## config.mk

```make
export PLATFORM = ihp-sg13g2
export DESIGN_NAME = load_store_unit
export DESIGN_NICKNAME = d
export VERILOG_FILES = /design/src/rtl/load_store_unit.sv
export SDC_FILE = /design/constraint.sdc
export NUM_CORES = 1
export LEC_CHECK = 0
export ABC_AREA = 1
export BUFFER_PORTS_ARGS = -buffer_cell sg13g2_buf_2
export CAP_MARGIN = 20
export CORE_ASPECT_RATIO = 0.75
export CORE_MARGIN = 22
export CORE_UTILIZATION = 50
export CTS_BUF_LIST = sg13g2_buf_8
export DETAILED_ROUTE_END_ITERATION = 16
export PLACE_DENSITY = 0.87
export SKIP_CTS_REPAIR_TIMING = 1
export SYNTH_ARGS = -nofsm -noshare
export SYNTH_HDL_FRONTEND = slang
export SYNTH_SLANG_ARGS = --single-unit
```

## constraint.sdc

```tcl
create_clock -name clk -period 1.5 [get_ports clk]
set_input_delay 0.225 -clock clk [delete_from_list [all_inputs] [get_ports clk]]
set_output_delay 0.225 -clock clk [all_outputs]
set_load 0.01 [all_outputs]
```

## src/rtl/load_store_unit.sv

```systemverilog
// load_store_unit
//   Initiator side of the data-memory port for a multicycle RV32I core.
//   Accepts one load/store at a time, issues word-wide read/write strobes,
//   extracts and extends sub-word load data, and performs read-modify-write
//   for SB/SH because the memory only stores whole words.
//
// Ports
//   clk, rst_n                    clock, async active-low reset
//   req_valid_i / req_ready_o     request handshake (accepted only in IDLE)
//   req_store_i, req_funct3_i     direction and RV32I width/extension code
//   req_addr_i, req_wdata_i       byte address, right-aligned store data
//   resp_valid_o                  one-cycle response pulse
//   resp_rdata_o, resp_err_o      extended load data (0 on store/error), error flag
//   mem_r_en_o, mem_wr_en_o       mutually exclusive memory strobes
//   mem_addr_o, mem_wdata_o       memory word address, full write word
//   mem_rdata_i, mem_ack_i        read word, strobe completion
module load_store_unit #(
  parameter int ADDR_WIDTH   = 32,
  parameter int DATA_WIDTH   = 32,
  parameter int WORD_INDEXED = 1,
  parameter int TIMEOUT      = 16
) (
  input  logic                  clk,
  input  logic                  rst_n,
  input  logic                  req_valid_i,
  output logic                  req_ready_o,
  input  logic                  req_store_i,
  input  logic [2:0]            req_funct3_i,
  input  logic [ADDR_WIDTH-1:0] req_addr_i,
  input  logic [DATA_WIDTH-1:0] req_wdata_i,
  output logic                  resp_valid_o,
  output logic [DATA_WIDTH-1:0] resp_rdata_o,
  output logic                  resp_err_o,
  output logic                  mem_r_en_o,
  output logic                  mem_wr_en_o,
  output logic [ADDR_WIDTH-1:0] mem_addr_o,
  output logic [DATA_WIDTH-1:0] mem_wdata_o,
  input  logic [DATA_WIDTH-1:0] mem_rdata_i,
  input  logic                  mem_ack_i
);

  localparam int CNT_W   = (TIMEOUT > 2) ? $clog2(TIMEOUT) : 1;
  localparam int TO_LAST = (TIMEOUT > 0) ? TIMEOUT - 1 : 0;

  typedef enum logic [1:0] {IDLE, RD, WR, RESP} state_e;

  state_e                state_q;
  logic                  store_q;
  logic [2:0]            funct3_q;
  logic [1:0]            addr_q;    // only the lane bits are needed after accept
  logic [DATA_WIDTH-1:0] wdata_q;
  logic [CNT_W-1:0]      cnt_q;
  logic                  resp_valid_q, resp_err_q, r_en_q, wr_en_q;
  logic [DATA_WIDTH-1:0] resp_rdata_q, mem_wdata_q;
  logic [ADDR_WIDTH-1:0] mem_addr_q;

  // Request legality, evaluated on the live request in IDLE
  logic acc_legal, acc_misalign, acc_err;
  always_comb begin
    acc_legal    = req_store_i ? (req_funct3_i inside {3'b000, 3'b001, 3'b010})
                               : (req_funct3_i inside {3'b000, 3'b001, 3'b010, 3'b100, 3'b101});
    acc_misalign = (req_funct3_i[1:0] == 2'b01 && req_addr_i[0]) ||
                   (req_funct3_i[1:0] == 2'b10 && req_addr_i[1:0] != 2'b00);
    acc_err      = !acc_legal || acc_misalign;
  end

  logic [ADDR_WIDTH-1:0] acc_mem_addr;
  always_comb begin
    if (WORD_INDEXED != 0) acc_mem_addr = {2'b00, req_addr_i[ADDR_WIDTH-1:2]};
    else                   acc_mem_addr = {req_addr_i[ADDR_WIDTH-1:2], 2'b00};
  end

  // Lane extraction for loads and lane merge for SB/SH, both off the read word
  logic [DATA_WIDTH-1:0] lane_b, lane_h, load_ext, lane_mask, wdata_sh, merged;
  always_comb begin
    lane_b   = mem_rdata_i >> {addr_q, 3'b000};
    lane_h   = mem_rdata_i >> {addr_q[1], 4'b0000};
    unique case (funct3_q)
      3'b000:  load_ext = {{(DATA_WIDTH-8){lane_b[7]}}, lane_b[7:0]};
      3'b001:  load_ext = {{(DATA_WIDTH-16){lane_h[15]}}, lane_h[15:0]};
      3'b100:  load_ext = {{(DATA_WIDTH-8){1'b0}}, lane_b[7:0]};
      3'b101:  load_ext = {{(DATA_WIDTH-16){1'b0}}, lane_h[15:0]};
      default: load_ext = mem_rdata_i;
    endcase
    // SH is halfword aligned, so addr_q*8 also places the halfword correctly
    lane_mask = (funct3_q[1:0] == 2'b00) ? (DATA_WIDTH'(8'hFF)    << {addr_q, 3'b000})
                                         : (DATA_WIDTH'(16'hFFFF) << {addr_q, 3'b000});
    wdata_sh  = wdata_q << {addr_q, 3'b000};
    merged    = (mem_rdata_i & ~lane_mask) | (wdata_sh & lane_mask);
  end

  logic timed_out;
  assign timed_out = (TIMEOUT != 0) && (cnt_q == CNT_W'(TO_LAST));

  always_ff @(posedge clk or negedge rst_n) begin
    if (!rst_n) begin
      state_q      <= IDLE;
      store_q      <= 1'b0;
      funct3_q     <= '0;
      addr_q       <= '0;
      wdata_q      <= '0;
      cnt_q        <= '0;
      resp_valid_q <= 1'b0;
      resp_err_q   <= 1'b0;
      resp_rdata_q <= '0;
      r_en_q       <= 1'b0;
      wr_en_q      <= 1'b0;
      mem_addr_q   <= '0;
      mem_wdata_q  <= '0;
    end else begin
      resp_valid_q <= 1'b0;
      unique case (state_q)
        IDLE: if (req_valid_i) begin
          store_q  <= req_store_i;
          funct3_q <= req_funct3_i;
          addr_q   <= req_addr_i[1:0];
          wdata_q  <= req_wdata_i;
          cnt_q    <= '0;
          if (acc_err) begin
            state_q      <= RESP;
            resp_valid_q <= 1'b1;
            resp_err_q   <= 1'b1;
            resp_rdata_q <= '0;
          end else begin
            mem_addr_q <= acc_mem_addr;
            if (req_store_i && req_funct3_i == 3'b010) begin
              state_q     <= WR;
              wr_en_q     <= 1'b1;
              mem_wdata_q <= req_wdata_i;
            end else begin
              state_q <= RD;
              r_en_q  <= 1'b1;
            end
          end
        end
        RD: begin
          if (mem_ack_i) begin
            r_en_q <= 1'b0;
            cnt_q  <= '0;
            if (store_q) begin
              state_q     <= WR;
              wr_en_q     <= 1'b1;
              mem_wdata_q <= merged;
            end else begin
              state_q      <= RESP;
              resp_valid_q <= 1'b1;
              resp_err_q   <= 1'b0;
              resp_rdata_q <= load_ext;
            end
          end else if (timed_out) begin
            // an RMW store abandons here, before any write is issued
            r_en_q       <= 1'b0;
            state_q      <= RESP;
            resp_valid_q <= 1'b1;
            resp_err_q   <= 1'b1;
            resp_rdata_q <= '0;
          end else begin
            cnt_q <= cnt_q + 1'b1;
          end
        end
        WR: begin
          if (mem_ack_i || timed_out) begin
            wr_en_q      <= 1'b0;
            state_q      <= RESP;
            resp_valid_q <= 1'b1;
            resp_err_q   <= !mem_ack_i;
            resp_rdata_q <= '0;
          end else begin
            cnt_q <= cnt_q + 1'b1;
          end
        end
        RESP:    state_q <= IDLE;
        default: state_q <= IDLE;
      endcase
    end
  end

  assign req_ready_o  = (state_q == IDLE);
  assign resp_valid_o = resp_valid_q;
  assign resp_rdata_o = resp_rdata_q;
  assign resp_err_o   = resp_err_q;
  assign mem_r_en_o   = r_en_q;
  assign mem_wr_en_o  = wr_en_q;
  assign mem_addr_o   = mem_addr_q;
  assign mem_wdata_o  = mem_wdata_q;

endmodule

```

-- Word-level counts from Yosys, hierarchy flattened
Cells that the tools add are included.
- register bits: 142
- input bits: 104
- output and inout bits: 101
- word-level logic and storage cells: 130
- add/sub/neg operators: 1
- equal/unequal tests: 25
- shifts and indexed selects: 5
- muxes and demuxes: 56
- bitwise logic cells: 5
- reduce and logical (&&, ||, !) cells: 25
- operator list (kind ; number):
    $mux 32 ; 12
    $pmux 32 s4 ; 1
    $pmux 32 s3 ; 1
    $and 32x32->32 ; 2
    $pmux 32 s2 ; 1
    $not 32->32 ; 1
    $or 32x32->32 ; 1
    $shl 16x5->32 const A ; 1
    $shl 32x5->32 ; 1
    $shl 8x5->32 const A ; 1
    $shr 32x5->16 ; 1
    $shr 32x5->8 ; 1
    $mux 1 ; 25
    $mux 4 ; 4
    $ne 2x2->1 const B ; 7
    $eq 3x3->1 const B ; 4
    $mux 2 ; 6
    $pmux 4 s3 ; 1
    $reduce_and 6->1 ; 2
    $ne 3x3->1 const B ; 3
    $pmux 1 s3 ; 3
    $pmux 2 s4 ; 1
    $reduce_and 7->1 ; 1
    $eq 2x2->1 const B ; 3
    other kinds (20) ; 33

-- Depth between registers and ports, before layout
Gate-level depths: netlist of the first run.
- depth after elaboration: 8
- mapped depth: 13
- depth with buffers taken out: 10

-- Worst setup path before layout of the first run
OpenSTA, ideal clock, no wires.
- kind: reg2reg
- start: reg cnt_q[0]
- end: reg resp_rdata_q[20] (netlist: resp_rdata_o[20])
- setup time: 0.119 ns
- data arrival time: 0.982 ns
- data required time: 1.381 ns
- path slack: 0.400 ns
- stages on the path, launching flop included: 11
- path buffers: 1
- clock period less this slack: 1.100 ns
- path through: dfrbpq_1 nand2_2 nor3_2 nor2b_2 nor2b_2 nand2_2 nor2_2 inv_8 buf_16 nand2_2 nand2_2
- cells in the longest elaborated chain, start to end: 4
- elaborated cells on any way between the ends: 5
- classes of those cells: eq/ne (3); reduce/logical (2)
- RTL lines (item ; RTL line ; source):
    start: declaration ; 52 ; logic [CNT_W-1:0] cnt_q;
    start signal: assignment ; 158 ; cnt_q <= cnt_q + 1'b1;
    start signal: assignment ; 169 ; cnt_q <= cnt_q + 1'b1;
    $eq 4x4->1 (*) ; 93 ; assign timed_out = (TIMEOUT != 0) && (cnt_q == CNT_W'(TO_LAST));
    $logic_or 1x1->1 ; 162 ; if (mem_ack_i || timed_out) begin
    $ne 2x2->1 (no line) ; -- ;
    $reduce_and 6->1 (no line) (*) ; -- ;
    end signal: assignment ; 148 ; resp_rdata_q <= load_ext;
    end: declaration ; 54 ; logic [DATA_WIDTH-1:0] resp_rdata_q, mem_wdata_q;
Every way passes the cells marked *; elsewhere a longest branch is shown, timed or not.
A chain may end at the register's enable or synchronous reset.

-- Worst setup path in the final report of the first run
- start: reg state_q[0]
- end: reg mem_wdata_q[10] (netlist: mem_wdata_o[10])
- cells in the longest elaborated chain, start to end: 3
- elaborated cells on any way between the ends: 10
- classes of those cells: eq/ne (6); mux (1); reduce/logical (3)
- RTL lines (item ; RTL line ; source):
    start: declaration ; 47 ; state_e state_q;
    start signal: assignment ; 97 ; state_q <= IDLE;
    start signal: assignment ; 120 ; state_q <= RESP;
    start signal: assignment ; 127 ; state_q <= WR;
    $eq 2x1->1 / $logic_not 2->1 (equally long branches) ; 112 ; unique case (state_q)
    $ne 2x2->1 (no line), or another cell as far along ; -- ;
    $reduce_and 6->1 (no line) ; -- ;
    end signal: assignment ; 129 ; mem_wdata_q <= req_wdata_i;
    end signal: assignment ; 143 ; mem_wdata_q <= merged;
    end: declaration ; 54 ;
Parallel ways exist; a longest one is shown, timed or not.

==> qor.log, run 1 <==
[sta] Final Hold Violating Endpoints 0
[sta] normalized max-slew margin 88.6%
[flow_run] Max-Cap Viols 0
[power_and_ir_drop] leakage power of the design 727 nW
[placement] placer's final routability congestion estimate 0.579
[min_path] endpoint with the worst hold slack mem_addr_o[16]$_DFFE_PN0P_
[worst_setup_path] classification of the worst setup path reg -> reg
[clocking] Inserted Clock Buffers 49
[global_routing] GR Util All Layers 10.2%
[yosys] share of the synthesized area in the top cell type 48.3%
[worst_setup_path] launching element type of the critical path flop
[drt] average wire length per cell after detail routing 26.8 um
[placement] input/output buffers 202
[drt] WL final 34600 um
[drt] Initial DRC Count 472
[worst_setup_path] data required time at the worst endpoint 1.68 ns
[worst_setup_path] Worst Reg2Reg Path Length in Cells 10
[worst_setup_path] sort of element at the end of the critical path flop
[yosys] dominant register cell in the synthesized netlist dfrbpq_1
[die] initial core utilization 51.1%
[die] count of pins on the block boundary 205
[run_status] outcome finished with violations
[finish] number of fillers in the final layout 1381
[sta] final count of pins violating max slew 0
[yosys] Mapped Avg Cell Area 13.9 um^2
[die] row count 37
[yosys] Gate Count Post-Synth 978
[finish] share of final-layout standard cells stronger than drive strength 1 24.8%
[yosys] top cells by area in the synthesized netlist dfrbpq_1 (48%), nand2_1 (16%), o21ai_1 (7.9%), inv_1 (4.9%), a21oi_1 (4.2%)
[drt] vias after detailed routing 7312
[yosys] part of the Yosys area used for sequential elements 48.3%
[clocking] root buffer selected by CTS buf_8
[sta] worst clock skew on the final layout 0.0110 ns
[drt] per-cell via count in the routed design 5.66
[finish] final core occ 63.0%
[clocking] worst-skew pair later-pin latency 0.31 ns
[worst_setup_path] Worst R2R Setup Slack 0.14 ns
[yosys] number of flip-flops and latches in the synthesized netlist 134
[yosys] Netlist cell types 29
[sta] setup-violating endpoint count in the final report 0
[worst_setup_path] Reg2Reg Launch Point state_q[0]$_DFFE_PN0P_
[drt] sum of routed wire segments on Metal2 16800 um
[clocking] CTS Buffer Depth 3
[clocking] maximum level of the CTS H-tree 5
[global_routing] number of global-route vias before repair 7472
[finish] Area growth syn-to-layout 23.3%
[yosys] commonest cells in the netlist nand2_1 (292), dfrbpq_1 (134), inv_1 (122), o21ai_1 (118), a21oi_1 (63)
[power_and_ir_drop] peak supply drop 22000 uV
[min_path] min-delay worst type in -> reg
[power_and_ir_drop] areal power density over the cells 1060 mW/mm^2
[placement] DP HPWL 28000 um
[sta] maximum clock frequency 734 MHz
[sta] period utilisation layout 90.8%
[drt] post-detailed-route DRC marker count 0
[worst_setup_path] Max Fanout on Critical Path 8
[finish] number of diodes added for antenna fixing 0
[yosys] largest area contributor in the netlist dfrbpq_1
[drt] DR pass1 iterations 5
[min_path] count of cells along the worst hold path 3
[global_routing] remaining global-route overflow 0
[die] Die X-Extent 234 um
[clocking] clock transition time at the flip-flop clock pins of the worst setup and hold paths 0.02 ns
[sta] final sum of negative setup slack 0 ns
[drt] Metal3 routed WL 16600 um
[sta] unrepaired setup endpoints after global routing no
[worst_setup_path] arrival time of data at the critical path endpoint 1.54 ns
[yosys] warning count from the yosys run 1
[global_routing] number of antenna violations at the first check in global routing 0
[sta] worst slew pin tran 0.286 ns
[drt] ANT nets after route 0
[clocking] number of clock sinks seen by CTS 134
[global_routing] largest net degree at the start of global routing 17
[min_path] launch instance of the worst min-delay path req_addr_i[18]
[clocking] clock tree from TritonCTS built
[yosys] most frequent cell after synthesis nand2_1
[die] tap cell count 0
[die] DIE HEIGHT 187 um
[sta] Tmin final 1.36 ns
[drt] sum of Metal4 wire segment lengths after detailed routing 1300 um
[run_status] violations in the final reports max-fanout violations
[sta] number of max-fanout violations in the final report 1
[die] floorplan core area 0.0266 mm^2
[worst_setup_path] endpoint of the most critical register-to-register path mem_wdata_o[10]$_DFFE_PN0P_
[yosys] Syn Std Cell Area 0.0136 mm^2
[die] floorplan die area 0.0438 mm^2
[global_routing] global-route wire length before repair 50600 um
[finish] Final Net Count 1393
[report_power, final]
group	switching (mW)	total (mW)	internal, mW
clock network	1.21	3.60	2.40
logic	3.84	6.21	2.37
registers	0.676	7.91	7.23
total	5.72	17.7	12.0
[sequential cells by signal, summed over array words and instances (netlist names), 2 cells and up]
signal / flops
funct3_q: 3
state_q: 2
addr_q: 2
cnt_q: 4
wdata_q: 24
mem_addr_o: 30
resp_rdata_o: 32
mem_wdata_o: 32
[cells by family (layout without fill, tap and decap cells)]
family,Yosys count,count (layout),synth area share (%)
AO/OA/AOI/OAI,196,196,13.3
XOR/XNOR,2,2,0.214
buffers and inverters,184,498,10.7
flip-flops,134,134,48.3
multiplexers,8,8,1.07
other,1,2,0.0534
AND/OR/NAND/NOR,453,453,26.4
[cell usage in the layout (no fill, tap or decap), drive strengths merged, types with 8 or more instances in the layout]
master,Yosys,layout
a22oi,14,14
dfrbpq,134,134
inv,127,133
buf,57,365
nand2,339,339
o21ai,118,118
mux2,8,8
a21oi,63,63
nand3,32,32
nor2,60,60
nor2b,14,14
[worst max-delay path: stages, from the launching register on]
cell	delay (ns)
dfrbpq_1	0.22
inv_2	0.06
nor2_1	0.19
inv_4	0.05
buf_2	0.12
buf_1	0.16
buf_1	0.17
nand2_1	0.06
nand2_1	0.10
nand2_1	0.06
nand2_1	0.05
[layer usage]
metal   vias to the layer above  GRT usage [%]  part of all wire, %
Metal5                        -              0                0.023
Metal4                        4         0.0514                  3.8
Metal3                      222           17.9                   48
Metal2                     3291           23.6                   48
Metal1                     3795              -                    -
[layout make-up]
cell class              count  area, um^2  share of cell area [%]
clock buffers              49        1160                    6.90
clock inverters             6        32.7                   0.195
inverters                 127         715                    4.27
multi-input cells         659        5570                    33.2
flip-flops and latches    134        6560                    39.2
tie cells                   2        14.5                  0.0866
repair buffers            316        2710                    16.2
[stage by stage]
step	hold slack (ns)	power, mW	instance area, um^2	cells	setup WS (ns)
after global placement	0.277	13.8	15600	1238	0.134
final	0.0975	17.7	16800	1293	0.138
after floorplan	0.268	11.9	13600	979	0.400
after detailed placement	0.281	14.0	15600	1238	0.0681
after global routing	0.0810	18.7	16800	1293	0.0417
after CTS	0.0756	17.7	16800	1293	0.172
[worst max path at each step]
stage | to | depth (start not counted) | from | slack (ns)
6_report | mem_wdata_o[10]$_DFFE_PN0P_ | 10 | state_q[0]$_DFFE_PN0P_ | 0.14
5_1_grt | resp_rdata_o[9]$_DFFE_PN0P_ | 9 | state_q[1]$_DFFE_PN0P_ | 0.04
4_1_cts | mem_wdata_o[10]$_DFFE_PN0P_ | 10 | state_q[0]$_DFFE_PN0P_ | 0.17
3_5_place_dp | mem_wdata_o[22]$_DFFE_PN0P_ | 12 | req_funct3_i[2] | 0.07
3_3_place_gp | mem_wdata_o[17]$_DFFE_PN0P_ | 12 | req_funct3_i[2] | 0.13
2_1_floorplan | resp_rdata_o[20]$_DFFE_PN0P_ | 10 | cnt_q[0]$_DFFE_PN0P_ | 0.40
Note: power is estimated with default switching activity, not from simulation.
==> run 2: changes to the inputs <==
CORE_ASPECT_RATIO = unset   (was 0.75)
CORE_UTILIZATION = 39   (was 50)
PLACE_DENSITY = 0.73   (was 0.87)
==> run 2 against run 1 <==
- the run still ends with max-fanout violations unresolved
- clock skew is 0.0021 ns lower
- cell count is 0.15% lower
- die area is 22% higher
- clock power hardly changed
- routed wire length is 1.9% higher
- worst hold slack worse by 0.0046 ns
- fmax is 0.69% lower
- combinational power is 1% higher
- worst setup slack worse by 0.0095 ns
- global-route usage is 1.5 points lower
- critical path depth is 1 lower
- critical endpoint is now resp_rdata_o[21]$_DFFE_PN0P_
==> qor.log, run 2 (synthesis results as in run 1) <==
[run_status] outcome finished with violations [unchanged]
[run_status] violations in the final reports max-fanout violations [unchanged]
[clocking] Inserted Clock Buffers 49 [unchanged]
[worst_setup_path] launching element type of the critical path flop [unchanged]
[worst_setup_path] Max Fanout on Critical Path 8 [unchanged]
[worst_setup_path] Worst Reg2Reg Path Length in Cells 9 [was 10]
[worst_setup_path] data required time at the worst endpoint 1.69 ns [was 1.68 ns]
[global_routing] largest net degree at the start of global routing 17 [unchanged]
[drt] ANT nets after route 0 [unchanged]
[sta] setup-violating endpoint count in the final report 0 [unchanged]
[clocking] clock tree from TritonCTS built [unchanged]
[placement] area after detailed placement 0.0156 mm^2 [about the same]
[sta] maximum clock frequency 729 MHz [was 734 MHz]
[worst_setup_path] arrival time of data at the critical path endpoint 1.56 ns [was 1.54 ns]
[clocking] root buffer selected by CTS buf_8 [unchanged]
[worst_setup_path] worst path cell trace inv_2, nor2_1, inv_4, nor2_1, inv_1, nor3_2, buf_2, nand2_1, nand2_2 [was inv_2, nor2_1, inv_4, buf_2, buf_1, buf_1, nand2_1, nand2_1, nand2_1, nand2_1]
[die] floorplan die area 0.0532 mm^2 [was 0.0438 mm^2]
[worst_setup_path] classification of the worst setup path reg -> reg [unchanged]
[worst_setup_path] endpoint of the most critical register-to-register path resp_rdata_o[21]$_DFFE_PN0P_ [was mem_wdata_o[10]$_DFFE_PN0P_]
[drt] Initial DRC Count 446 [was 472]
[clocking] maximum level of the CTS H-tree 5 [unchanged]
[power_and_ir_drop] Power, Total 17.7 mW [about the same]
[flow_run] Max-Cap Viols 0 [unchanged]
[finish] most frequent cells in the layout nand2_1 (292), buf_2 (221), dfrbpq_1 (134) [was nand2_1 (292), buf_2 (211), dfrbpq_1 (134)]
[global_routing] number of antenna violations at the first check in global routing 0 [unchanged]
[finish] Area growth syn-to-layout 23.7% [was 23.3%]
[sta] final count of pins violating max slew 0 [unchanged]
[worst_setup_path] Reg2Reg Launch Point state_q[0]$_DFFE_PN0P_ [unchanged]
[sta] period utilisation layout 91.4% [was 90.8%]
[drt] post-detailed-route DRC marker count 0 [unchanged]
[power_and_ir_drop] areal power density over the cells 1060 mW/mm^2 [about the same]
[finish] Post-Layout Inst Area 0.0168 mm^2 [about the same]
[worst_setup_path] timing endpoint of the critical path resp_rdata_o[21]$_DFFE_PN0P_ [was mem_wdata_o[10]$_DFFE_PN0P_]
[die] tap cell count 0 [unchanged]
[sta] final sum of negative setup slack 0 ns [unchanged]
[global_routing] remaining global-route overflow 0 [unchanged]
[die] floorplan core area 0.0345 mm^2 [was 0.0266 mm^2]
[worst_setup_path] Setup crit start state_q[0]$_DFFE_PN0P_ [unchanged]
[drt] sum of routed wire segments on Metal2 17700 um [was 16800 um]
[drt] Metal3 routed WL 16400 um [was 16600 um]
[sta] Tmin final 1.37 ns [was 1.36 ns]
[finish] number of diodes added for antenna fixing 0 [unchanged]
[worst_setup_path] Slowest Stage Delay on Critical Path 0.23 ns [was 0.22 ns]
[die] Die X-Extent 231 um [was 234 um]
[finish] area of the multi-input gates 0.00557 mm^2 [unchanged]
[finish] Final Net Count 1391 [was 1393]
[clocking] worst-skew pair later-pin latency 0.31 ns [about the same]
[min_path] min-delay worst type in -> reg [unchanged]
[power_and_ir_drop] peak supply drop 37100 uV [was 22000 uV]
[finish] share of final-layout standard cells stronger than drive strength 1 26.1% [was 24.8%]
[drt] DR pass1 iterations 5 [unchanged]
[finish] number of fillers in the final layout 2136 [was 1381]
[worst_setup_path] sort of element at the end of the critical path flop [unchanged]
[drt] vias after detailed routing 7204 [was 7312]
[sta] worst clock skew on the final layout 0.00894 ns [was 0.0110 ns]
[sta] normalized max-slew margin 87.8% [was 88.6%]
[die] DIE HEIGHT 231 um [was 187 um]
[drt] WL final 35300 um [was 34600 um]
[worst_setup_path] cell repeated most along the worst path nor2_1 [was nand2_1]
[sta] unrepaired setup endpoints after global routing no [unchanged]
[clocking] number of clock sinks seen by CTS 134 [unchanged]
[finish] combined flip-flop and latch cell area 0.00656 mm^2 [unchanged]
[power_and_ir_drop] leakage power of the design 1190 nW [was 727 nW]
[finish] leading cell type in the layout, fill and taps excluded nand2_1 [unchanged]
[drt] average wire length per cell after detail routing 27.3 um [was 26.8 um]
[drt] sum of Metal4 wire segment lengths after detailed routing 1080 um [was 1300 um]
[die] count of pins on the block boundary 205 [unchanged]
[worst_setup_path] Worst path slowest cell dfrbpq_1 [unchanged]
[placement] DP HPWL 29100 um [was 28000 um]
[clocking] CTS Buffer Depth 3 [unchanged]
[global_routing] number of global-route vias before repair 7527 [was 7472]
[die] initial core utilization 39.4% [was 51.1%]
[global_routing] global-route wire length before repair 52400 um [was 50600 um]
[clocking] clock transition time at the flip-flop clock pins of the worst setup and hold paths 0.03 ns [was 0.02 ns]
[die] row count 49 [was 37]
[drt] per-cell via count in the routed design 5.58 [was 5.66]
[worst_setup_path] Worst R2R Setup Slack 0.13 ns [was 0.14 ns]
[global_routing] GR Util All Layers 8.72% [was 10.2%]
[placement] input/output buffers 202 [unchanged]
[sta] number of max-fanout violations in the final report 1 [unchanged]
[sta] worst slew pin tran 0.307 ns [was 0.286 ns]
[sta] Final Hold Violating Endpoints 0 [unchanged]
[placement] placer's final routability congestion estimate 0.565 [was 0.579]
==> run 2: worst min-delay path by stage <==
stage                                 end  cells after the start                    start
2_1_floorplan     funct3_q[2]$_DFFE_PN0P_                      2  funct3_q[2]$_DFFE_PN0P_
3_3_place_gp       mem_r_en_o$_DFFE_PN0P_                      2   mem_r_en_o$_DFFE_PN0P_
3_5_place_dp       mem_r_en_o$_DFFE_PN0P_                      2   mem_r_en_o$_DFFE_PN0P_
4_1_cts         mem_addr_o[1]$_DFFE_PN0P_                      3            req_addr_i[3]
5_1_grt        mem_addr_o[28]$_DFFE_PN0P_                      3           req_addr_i[30]
6_report        mem_addr_o[2]$_DFFE_PN0P_                      3            req_addr_i[4]
==> run 2: worst max-delay path, delay by kind of cell (launching register included) <==
family | cells | cell delay, ns
buffers and inverters | 4 | 0.39
and+or+nand+nor | 5 | 0.62
DFF | 1 | 0.23
==> run 2: area by class of cell <==
class / instances / area share (%)
clock buffer: 49 / 6.88
clock inverter: 6 / 0.194
inverter: 127 / 4.25
multi-input combinational: 659 / 33.1
sequential: 134 / 39.1
tie: 2 / 0.0864
timing repair buffer: 314 / 16.4
==> run 2: stage by stage <==
step / hold slack [ns] / instances / worst slack (ns) / util [%]
floorplan: 0.268 / 979 / 0.400 / -
finish: 0.0929 / 1291 / 0.128 / 48.7
global placement: 0.275 / 1236 / 0.135 / 45.3
detailed placement: 0.278 / 1236 / 0.0994 / 45.3
global route: 0.0672 / 1291 / 0.0139 / 48.7
CTS: 0.0696 / 1291 / 0.118 / 48.7
==> run 2: power breakdown <==
| group | switching (mW) | internal [mW] | total, mW |
|---|---|---|---|
| Clock | 1.21 | 2.40 | 3.61 |
| Sequential | 0.632 | 7.23 | 7.86 |
| Combinational | 3.85 | 2.42 | 6.27 |
==> run 2: metal layers <==
layer / track usage (%) / vias to the layer above / part of all wire (%)
Metal3: 14.6 / 161 / 47
Metal2: 20.7 / 3255 / 50
Metal1: - / 3782 / -
Metal4: 0.155 / 6 / 3.1
Metal5: 0.0642 / - / 0.23
==> run 3: changes to the inputs <==
ABC_AREA = unset   (was 1)
PLACE_DENSITY = 0.74   (was 0.73)
==> run 3 against run 2 <==
- the flow still finishes with violations (max-fanout violations)
- die area down 9.2%
- critical path depth decreased by 2
- synthesized cell count fell by 31%
- routed wire length fell by 7.6%
- combinational power is 25% lower
- worst setup slack got worse by 0.0015 ns
- clock skew barely moved
- worst hold slack gained 0.0071 ns
- critical endpoint is now mem_wdata_o[26]$_DFFE_PN0P_
- highest routed layer unchanged
==> qor.log, run 3 <==
[placement] pre-CTS setup slack 0.127 ns [was 0.0994 ns]
[die] row count 46 [was 49]
[sta] setup-violating endpoint count in the final report 0 [unchanged]
[drt] WL final 32600 um [was 35300 um]
[clocking] maximum level of the CTS H-tree 5 [unchanged]
[worst_setup_path] data required time at the worst endpoint 1.67 ns [was 1.69 ns]
[finish] number of diodes added for antenna fixing 0 [unchanged]
[drt] per-cell via count in the routed design 6.42 [was 5.58]
[power_and_ir_drop] proportion of power drawn by the clock network 22.8% [was 20.3%]
[sta] Tmin final 1.37 ns [about the same]
[clocking] CTS Buffer Depth 3 [unchanged]
[clocking] clock transition time at the flip-flop clock pins of the worst setup and hold paths 0.03 ns [about the same]
[yosys] warning count from the yosys run 1 [unchanged]
[sta] normalized max-slew margin 81.8% [was 87.8%]
[yosys] share of the synthesized area in the top cell type 51.2% [was 48.3%]
[worst_setup_path] classification of the worst setup path reg -> reg [unchanged]
[placement] DP HPWL 26400 um [was 29100 um]
[finish] Final Net Count 1060 [was 1391]
[global_routing] number of global-route vias before repair 6178 [was 7527]
[placement] input/output buffers 202 [unchanged]
[power_and_ir_drop] Power Internal 11.1 mW [was 12.1 mW]
[drt] Metal3 routed WL 13700 um [was 16400 um]
[clocking] number of clock sinks seen by CTS 126 [was 134]
[sta] period utilisation layout 91.6% [was 91.4%]
[yosys] Gate Count Post-Synth 673 [was 978]
[die] initial core utilization 39.5% [was 39.4%]
[power_and_ir_drop] fraction of power spent switching nets 28.3% [was 32.1%]
[die] Die X-Extent 220 um [was 231 um]
[placement] placer's final routability congestion estimate 0.544 [was 0.565]
[sta] worst clock skew on the final layout 0.00852 ns [was 0.00894 ns]
[sta] smallest setup slack after layout 0.127 ns [was 0.128 ns]
[yosys] largest area contributor in the netlist dfrbpq_1 [unchanged]
[clocking] worst-skew pair later-pin latency 0.31 ns [about the same]
[sta] worst slew pin tran 0.456 ns [was 0.307 ns]
[drt] ANT nets after route 0 [unchanged]
[sta] smallest hold slack 0.100 ns [was 0.0929 ns]
[finish] share of final-layout standard cells stronger than drive strength 1 31.0% [was 26.1%]
[run_status] violations in the final reports max-fanout violations [unchanged]
[yosys] Syn Std Cell Area 0.0121 mm^2 [was 0.0136 mm^2]
[die] count of pins on the block boundary 205 [unchanged]
[global_routing] global-route wire length before repair 46800 um [was 52400 um]
[global_routing] number of antenna violations at the first check in global routing 0 [unchanged]
[sta] unrepaired setup endpoints after global routing no [unchanged]
[yosys] part of the Yosys area used for sequential elements 51.2% [was 48.3%]
[clocking] Inserted Clock Buffers 49 [unchanged]
[drt] sum of Metal4 wire segment lengths after detailed routing 1540 um [was 1080 um]
[power_and_ir_drop] Power, Total 15.5 mW [was 17.7 mW]
[drt] post-detailed-route DRC marker count 0 [unchanged]
[power_and_ir_drop] leakage power of the design 1070 nW [was 1190 nW]
[worst_setup_path] Max Fanout on Critical Path 8 [unchanged]
[die] DIE HEIGHT 220 um [was 231 um]
[drt] Initial DRC Count 463 [was 446]
[power_and_ir_drop] part of the total power dissipated in sequential elements 46.7% [was 44.3%]
[yosys] Netlist cell types 37 [was 29]
[drt] vias after detailed routing 6140 [was 7204]
[sta] Final Hold Violating Endpoints 0 [unchanged]
[finish] most frequent cells in the layout buf_2 (216), dfrbpq_1 (126), o21ai_1 (87) [was nand2_1 (292), buf_2 (221), dfrbpq_1 (134)]
[worst_setup_path] sort of element at the end of the critical path flop [unchanged]
[drt] sum of routed wire segments on Metal2 17300 um [was 17700 um]
[sta] final count of pins violating max slew 0 [unchanged]
[yosys] Mapped Avg Cell Area 17.9 um^2 [was 13.9 um^2]
[flow_run] Max-Cap Viols 0 [unchanged]
[global_routing] largest net degree at the start of global routing 17 [unchanged]
[die] tap cell count 0 [unchanged]
[power_and_ir_drop] net switching component of the power 4.38 mW [was 5.69 mW]
[die] floorplan core area 0.0305 mm^2 [was 0.0345 mm^2]
[sta] number of max-fanout violations in the final report 1 [unchanged]
[power_and_ir_drop] combinational cell fraction of total power 30.5% [was 35.4%]
[global_routing] GR Util All Layers 8.81% [was 8.72%]
[finish] Area growth syn-to-layout 25.7% [was 23.7%]
[yosys] dominant register cell in the synthesized netlist dfrbpq_1 [unchanged]
[drt] DR pass1 iterations 5 [unchanged]
[yosys] top cells by area in the synthesized netlist dfrbpq_1 (51%), mux2_1 (10%), o21ai_1 (6.5%), a21oi_1 (4.7%), nand2_1 (3.7%) [was dfrbpq_1 (48%), nand2_1 (16%), o21ai_1 (7.9%), inv_1 (4.9%), a21oi_1 (4.2%)]
[global_routing] remaining global-route overflow 0 [unchanged]
[clocking] clock tree from TritonCTS built [unchanged]
[sta] final sum of negative setup slack 0 ns [unchanged]
[worst_setup_path] arrival time of data at the critical path endpoint 1.55 ns [was 1.56 ns]
[sta] maximum clock frequency 728 MHz [was 729 MHz]
[worst_setup_path] launching element type of the critical path flop [unchanged]
[power_and_ir_drop] peak supply drop 12800 uV [was 37100 uV]
[yosys] most frequent cell after synthesis dfrbpq_1 [was nand2_1]
[clocking] root buffer selected by CTS buf_8 [unchanged]
[finish] number of fillers in the final layout 1718 [was 2136]
[yosys] number of flip-flops and latches in the synthesized netlist 126 [was 134]
[drt] average wire length per cell after detail routing 34.1 um [was 27.3 um]
[run_status] outcome finished with violations [unchanged]
[yosys] commonest cells in the netlist dfrbpq_1 (126), o21ai_1 (87), mux2_1 (69), a21oi_1 (63), nand2_1 (61) [was nand2_1 (292), dfrbpq_1 (134), inv_1 (122), o21ai_1 (118), a21oi_1 (63)]
[finish] leading cell type in the layout, fill and taps excluded buf_2 [was nand2_1]
[die] floorplan die area 0.0483 mm^2 [was 0.0532 mm^2]
[power_and_ir_drop] areal power density over the cells 1020 mW/mm^2 [was 1060 mW/mm^2]
[min_path] min-delay worst type in -> reg [unchanged]
==> run 3: path summary, 6_finish.rpt <==
check / from / to / slack (ns) / cells past startpoint
setup / recovery: state_q[0]$_DFFE_PN0P_ / mem_wdata_o[26]$_DFFE_PN0P_ / 0.13 / 7
hold / removal: req_wdata_i[8] / wdata_q[8]$_DFFE_PN0P_ / 0.10 / 3
setup reg to reg: state_q[0]$_DFFE_PN0P_ / mem_wdata_o[26]$_DFFE_PN0P_ / 0.13 / 7
hold reg to reg: resp_rdata_o[22]$_DFFE_PN0P_ / resp_rdata_o[22]$_DFFE_PN0P_ / 0.28 / 2
max in group asynchronous: rst_n / resp_rdata_o[5]$_DFFE_PN0P_ / 0.78 / 3
min in group asynchronous: rst_n / mem_addr_o[19]$_DFFE_PN0P_ / 0.33 / 2
==> run 3: logic make-up (layout without fill, tap and decap cells) <==
| group | after synthesis | count (layout) | share of synthesized area, % |
|---|---|---|---|
| compound gates | 207 | 207 | 17.6 |
| simple gates | 189 | 189 | 13.7 |
| flops | 126 | 126 | 51.2 |
| buf+inv | 79 | 361 | 6.79 |
| mux | 70 | 70 | 10.5 |
| other cells | 1 | 2 | 0.0602 |
| xor+xnor | 1 | 1 | 0.120 |
==> run 3: per-stage QoR <==
stage / util [%] / std cells / instance area (um^2)
floorplan: - / 674 / 12100
global placement: 45.8 / 905 / 14000
detailed placement: 45.8 / 905 / 14000
CTS: 49.6 / 956 / 15200
global route: 49.6 / 956 / 15200
finish: 49.6 / 956 / 15200
==> run 3: layer usage <==
metal / track usage, % / vias to the layer above / part of all wire, %
Metal3: 13.4 / 222 / 42
Metal1: - / 3039 / -
Metal2: 22.8 / 2871 / 53
Metal4: 0.129 / 8 / 4.7
Metal5: 0 / - / 0.15
==> run 3: cell type report <==
class	instances	area (um^2)	area share, %
clock inverter	2	10.9	0.0718
tie	2	14.5	0.0958
clock buffer	49	1160	7.63
sequential	126	6170	40.7
multi-input combinational	467	5060	33.4
inverter	18	112	0.742
timing repair buffer	292	2630	17.3
==> run 3: critical path, cell delays in order, from the launching register on <==
cell      delay [ns]
dfrbpq_1        0.25
nor2b_2         0.23
buf_2           0.17
buf_2           0.12
buf_1           0.14
and3_1          0.18
a221oi_1        0.06
a21oi_1         0.10
==> run 3: power by group through the flow <==
stage / Sequential, mW / Combinational (mW) / Clock, mW
after global routing: 7.39 / 5.16 / 3.70
after CTS: 7.25 / 4.73 / 3.53
after floorplan: 7.25 / 2.95 / 0
after global placement: 7.26 / 4.65 / 0
after detailed placement: 7.28 / 4.70 / 0
final: 7.24 / 4.73 / 3.53
